### config.mk
export PLATFORM = ihp-sg13g2
export DESIGN_NAME = multi_cycle_main_controller
export DESIGN_NICKNAME = d
export VERILOG_FILES = /design/src/rtl/multi_cycle_main_controller.sv
export SDC_FILE = /design/constraint.sdc
export NUM_CORES = 1
export LEC_CHECK = 0
export ABC_AREA = 1
export BUFFER_PORTS_ARGS = -buffer_cell sg13g2_buf_2
export CELL_PAD_IN_SITES_DETAIL_PLACEMENT = 1
export CELL_PAD_IN_SITES_GLOBAL_PLACEMENT = 1
export CORE_MARGIN = 20
export CORE_UTILIZATION = 40
export DETAILED_ROUTE_END_ITERATION = 12
export PLACE_DENSITY_LB_ADDON = 0.1
export SLEW_MARGIN = 20
export SYNTH_ARGS = -nofsm -noshare
export SYNTH_HDL_FRONTEND = slang
export SYNTH_SLANG_ARGS = --single-unit
### constraint.sdc
create_clock -name clk -period 1.5 [get_ports clk]
set_input_delay 0.45 -clock clk [delete_from_list [all_inputs] [get_ports clk]]
set_output_delay 0.45 -clock clk [all_outputs]
set_load 0.01 [all_outputs]
### src/rtl/multi_cycle_main_controller.sv
// multi_cycle_main_controller: fetch/decode/execute/write-back sequencer for the multi-cycle accumulator processor.
module multi_cycle_main_controller #(
  parameter int CNT_W = 16
) (
  input  logic             clk,
  input  logic             rst,
  input  logic [2:0]       opcode,
  input  logic             zero,
  input  logic             noOp,
  input  logic             moveTo,
  output logic [2:0]       aluOp,
  output logic             pcWrite,
  output logic             pcSrc,
  output logic             IorD,
  output logic             memRead,
  output logic             memWrite,
  output logic             irWrite,
  output logic             regWrite,
  output logic             regDst,
  output logic             memToReg,
  output logic             aluSrcA,
  output logic [1:0]       aluSrcB,
  output logic             instDone,
  output logic [CNT_W-1:0] instCount
);
  typedef enum logic [3:0] {
    S_FETCH, S_DECODE, S_LD_MEM, S_LD_WB, S_ST, S_JMP, S_BRZ, S_C_EX, S_C_WB, S_I_EX, S_I_WB
  } state_t;
  state_t r_state, w_next;
  logic [1:0] r_iop;
  always_ff @(posedge clk) begin
    if (rst) begin
      r_state <= S_FETCH;
      r_iop   <= '0;
    end else begin
      r_state <= w_next;
      // ADDI/SUBI/ANDI (101/110/111) map onto aluOp 000/001/010
      if (r_state == S_DECODE) r_iop <= opcode[1:0] - 2'd1;
    end
  end
  always_ff @(posedge clk) begin
    if (rst) instCount <= '0;
    else if (instDone) instCount <= instCount + CNT_W'(1);
  end
  always_comb begin
    w_next = S_FETCH;
    case (r_state)
      S_FETCH:  w_next = S_DECODE;
      S_DECODE:
        case (opcode)
          3'd0:    w_next = S_LD_MEM;
          3'd1:    w_next = S_ST;
          3'd2:    w_next = S_JMP;
          3'd3:    w_next = S_BRZ;
          3'd4:    w_next = S_C_EX;
          default: w_next = S_I_EX;
        endcase
      S_LD_MEM: w_next = S_LD_WB;
      S_C_EX:   w_next = S_C_WB;
      S_I_EX:   w_next = S_I_WB;
      default:  w_next = S_FETCH;
    endcase
  end
  // Outputs are held at zero for the whole reset cycle, including FETCH strobes.
  always_comb begin
    aluOp    = 3'b000;
    pcWrite  = 1'b0;
    pcSrc    = 1'b0;
    IorD     = 1'b0;
    memRead  = 1'b0;
    memWrite = 1'b0;
    irWrite  = 1'b0;
    regWrite = 1'b0;
    regDst   = 1'b0;
    memToReg = 1'b0;
    aluSrcA  = 1'b0;
    aluSrcB  = 2'b00;
    instDone = 1'b0;
    if (!rst) begin
      case (r_state)
        S_FETCH: begin
          memRead = 1'b1;
          irWrite = 1'b1;
          aluSrcB = 2'b01;
          pcWrite = 1'b1;
        end
        S_LD_MEM: begin
          memRead = 1'b1;
          IorD    = 1'b1;
        end
        S_LD_WB: begin
          regWrite = 1'b1;
          memToReg = 1'b1;
          instDone = 1'b1;
        end
        S_ST: begin
          memWrite = 1'b1;
          IorD     = 1'b1;
          instDone = 1'b1;
        end
        S_JMP: begin
          pcWrite  = 1'b1;
          pcSrc    = 1'b1;
          instDone = 1'b1;
        end
        S_BRZ: begin
          pcWrite  = zero;
          pcSrc    = 1'b1;
          instDone = 1'b1;
        end
        S_C_EX: begin
          aluSrcA = 1'b1;
          aluOp   = 3'b100;
        end
        S_C_WB: begin
          aluSrcA  = 1'b1;
          aluOp    = 3'b100;
          regWrite = ~noOp;
          regDst   = moveTo;
          instDone = 1'b1;
        end
        S_I_EX: begin
          aluSrcA = 1'b1;
          aluSrcB = 2'b10;
          aluOp   = {1'b0, r_iop};
        end
        S_I_WB: begin
          aluSrcA  = 1'b1;
          aluSrcB  = 2'b10;
          aluOp    = {1'b0, r_iop};
          regWrite = 1'b1;
          instDone = 1'b1;
        end
        default: ;
      endcase
    end
  end
endmodule

# After elaboration in Yosys (flattened, before gate mapping)
# Index checks and enable logic that the tools add are counted.
[word_totals]
reg_bits = 22
latchBits = 0
mem_bits_rw = 0
romBits = 0
in_bits = 8
out_inout_bits = 32
elab_cells = 59
n_memories = 0
[classes]
add_sub_neg = 2
multipliers = 0
div = 0
n_lt_le_gt_ge = 0
n_eq_ne = 14
n_shift = 0
muxes = 28
bitwise_logic = 1
n_reduce_logical = 11
[op_table]
columns = ["cell", "count"]
rows = [
  ["$pmux 4 s5", 2],
  ["$mux 1", 20],
  ["$add 16x1->16 const B", 1],
  ["$eq 4x3->1 const B", 4],
  ["$reduce_or 2->1", 7],
  ["$eq 4x4->1 const B", 3],
  ["$eq 4x2->1 const B", 2],
  ["$eq 3x2->1 const B", 2],
  ["$pmux 3 s2", 1],
  ["$reduce_or 6->1", 1],
  ["$eq 4x1->1 const B", 1],
  ["$logic_not 4->1", 1],
  ["$pmux 1 s2", 2],
  ["$pmux 2 s2", 1],
  ["$reduce_or 4->1", 1],
  ["$eq 3x1->1 const B", 1],
  ["$eq 3x3->1 const B", 1],
  ["$logic_not 3->1", 1],
  ["$mux 3", 1],
  ["$mux 2", 1],
  ["$sub 2x1->2 const B", 1],
  ["$not 1->1", 1],
]

# Depth between registers and ports, before layout
[depth]
ltp_word = 4
depth_mapped = 12
depth_no_buf = 12

# Worst setup path before layout
# OpenSTA, ideal clock, no wires.
[synth_timing]
kind = "input-to-output"
start = "in rst"
end = "out aluOp[0]"
arrival_time_ns = 0.987
required_ns = 1.050
slack_ns = 0.063
path_stages = 6
path_buffers = 1
path_cell_list = "buf_1 inv_1 nand2_1 nor2b_1 inv_1 nor2b_1"
[synth_between]
elab_chain_len = 1
[synth_lines]
columns = ["item", "line_no", "rtl"]
rows = [
  ["from (decl)", "6", "input logic rst,"],
  ["$mux 3", "79", "if (!rst) begin"],
  ["to (decl)", "11", "output logic [2:0] aluOp,"],
]
# Every way passes these cells.

# Worst setup path in the final report
[layout_timing]
start = "reg r_state[3]"
end = "out regDst"
[layout_between]
elab_chain_len = 3
[layout_lines]
columns = ["item", "line_no", "rtl"]
rows = [
  ["from (decl)", "29", "state_t r_state, w_next;"],
  ["from (signal assigned)", "36", "r_state <= w_next;"],
  ["$eq 4x4->1", "80", "case (r_state)"],
  ["$mux 1", "80", ""],
  ["$mux 1", "79", ""],
  ["to (decl)", "19", "output logic regDst,"],
]
# Every way passes these cells.

==> flow_summary.ini <==
[global_routing]
grt_pass1_wl_um = 8661
grt_max_degree = 9
overflow = 0
antenna_found_initial = 0
grt_pass1_vias = 1451
track_usage_pct = 5.551

[logic_synthesis]
ys.warnings.count = 1
syn_area_sq_um = 2399
ys_seq_area_share_pct = 44.93
synth_cell_types = 21
syn_inst = 179
avgSynthCellArea_sq_um = 13.40
ys_ff_latch = 22

[detailed_routing]
drc = 0
ant_nets = 0
drt_iter0_drc = 61
num_vias = 1326
dr.pass1.iters = 3
metal3_length_um = 2568
metal2_length_um = 2833
wirelength_um = 5452
wl_metal4_um = 37
top_layer_used = Metal5
wire_per_inst_um = 21.21
via_per_inst = 5.160

[setup_path]
rr_endpoint = instCount[6]
crit_end = regDst
slowest_stage = dfrbpq_2
worstPathRequired_ps = 1050
startpoint = r_state[3]
cpPeakStageDelay_ps = 210
cpMostUsedCell = buf_1
critPathTopFamily = buffers and inverters
crit_cells = 7
end_kind = primary output
crit_chain = inv_2 > nor2_2 > buf_1 > buf_1 > nand3_1 > nor2b_1 > buf_2
worstPathMaxFanout = 3
r2r_slack_ps = 150
path_class = flop to primary output
rr_startpoint = r_state[3]
path_buf_inv = 4
r2r_cells = 12
startpoint_type = flop
critPathArrivalTime_ps = 1020

[finish]
diodes = 0
nFillCells = 431
final_common_cell = buf_2
mostFrequentLayoutCells = 39 x buf_2, 26 x nand2_1, 23 x nor2_1, 22 x tiehi, 19 x inv_1
multi_input_area_sq_um = 1187
utilization_pct = 56.58
areaGrowthSynthToFinish_pct = 30.11
fin_nets = 265
area.sequential_sq_um = 1085
finalNonFillerCells = 257
drive_gt1_share_pct = 30.35

[job]
maxCapViolCount = 0

[timing]
fmax_ghz = 0.6787
setup_slack_ps = 26.51
rsz0062_at_grt = yes
tightest_slew_ps = 252.1
drv_fanout = 0
hold_violations = 0
slew_viol_final = 0
post-route-min-period_ps = 1473
clock_skew_ps = 6.675
slew_headroom_pct = 89.95
whs_ps = 312.1
setup_viol = 0
fin_crit_sh_pct = 98.23

[hold_path]
hold_depth = 2
hp-start = r_iop[1]
holdCritPathClass = flop to flop

[power]
finalPower_uw = 1425
ir_drop_uv = 6224
p_per_area_nw_per_um2 = 456.8
leakage_uw = 0.1323

[floorplanning]
row_count = 19
boundaryPins = 40
nWellTaps = 0
die_w_um = 117.4
die_y_um = 117.4
fp.dieArea_sq_um = 13790
start_util_pct = 43.49
fp.coreArea_sq_um = 5516

[clock_network]
clk_pin_slew_ps = 40
cts_buffer_depth = 2
htree_num_levels = 2
cts_root_buf = buf_4
clock_latency_ps = 190
cts_tree = built
clkSinkCount = 22
numCtsBuffers = 5
ctsHoldBuffers = 0

[place]
port_buffers = 39
dp_slack_ps = 24.73
dp_hpwl_um = 4373
dp_cells = 242
gp_congestion = 0.5360

[status]
outcome = finished, final reports clean
metrics by stage:
step / area [sq um] / TNS (ps)
5_1_grt: 3121 / -323.1
6_report: 3121 / 0
2_1_floorplan: 2551 / 0
3_5_place_dp: 2927 / 0
3_3_place_gp: 2927 / 0
4_1_cts: 3037 / 0
logic make-up after synthesis:
| kind of cell | count (synthesis) | synth area share, % |
|---|---|---|
| flip-flops | 22 | 44.93 |
| XOR/XNOR | 5 | 3.026 |
| AND/OR/NAND/NOR | 105 | 38.05 |
| buffers and inverters | 28 | 6.657 |
| other | 1 | 0.3026 |
| AO/OA/AOI/OAI | 18 | 7.033 |
power by group:
group          total (uW)  switching (uW)  internal [uW]
Clock                 256             129            127
Combinational         292             177            115
Sequential            877            29.3            848
Total                1430             335           1090
routing by layer:
layer,vias up,track usage (%)
Metal1,715,-
Metal2,600,13.18
Metal3,9,9.407
Metal4,2,0.06849
Metal5,-,0
synth_stat cells:
master	number	area, sq um
a22oi_1	1	10.85
tiehi	1	7.258
nor4_1	2	21.77
nor2_2	5	54.43
o21ai_1	5	45.36
inv_1	24	130.6
nor2_1	27	196.0
xnor2_1	4	58.06
nor3_1	15	136.1
dfrbpq_1	22	1078
and2_1	2	18.14
nor2b_1	9	81.65
nand3_1	7	63.50
buf_1	4	29.03
nand2b_1	1	9.072
nor3_2	5	81.65
a21oi_1	11	99.79
nand2_2	5	54.43
a21o_1	1	12.70
nand2_1	27	196.0
xor2_1	1	14.52
registers in the layout, indices dropped and copies added, names as in the netlist:
signal and count:
instCount 16, r_state 4, r_iop 2
tightest hold or removal path: stages, from the launching register on:
cell      delay [ps]
dfrbpq_1         180
nand2_1           40
a21oi_1           50
worst min path at each step:
stage / to / slack, ps
after floorplan: r_iop[1] / 280
after global placement: r_iop[1] / 290
after detailed placement: r_iop[1] / 300
after CTS: r_iop[1] / 320
after global routing: r_iop[1] / 330
final: r_iop[1] / 310
timing repair:
item	CTS	global route
setup buffers	3	6
endpoints found under the setup margin	4	12
pin swaps	1	7
resized for setup	3	16
layout make-up:
class / instances / area share [%]
sequential: 22 / 34.77
inverter: 24 / 4.593
timing repair buffer: 54 / 14.83
clock inverter: 2 / 0.3488
multi-input combinational: 128 / 38.02
tie: 22 / 5.116
clock buffer: 5 / 2.326
(Power assumes the default switching activity.)
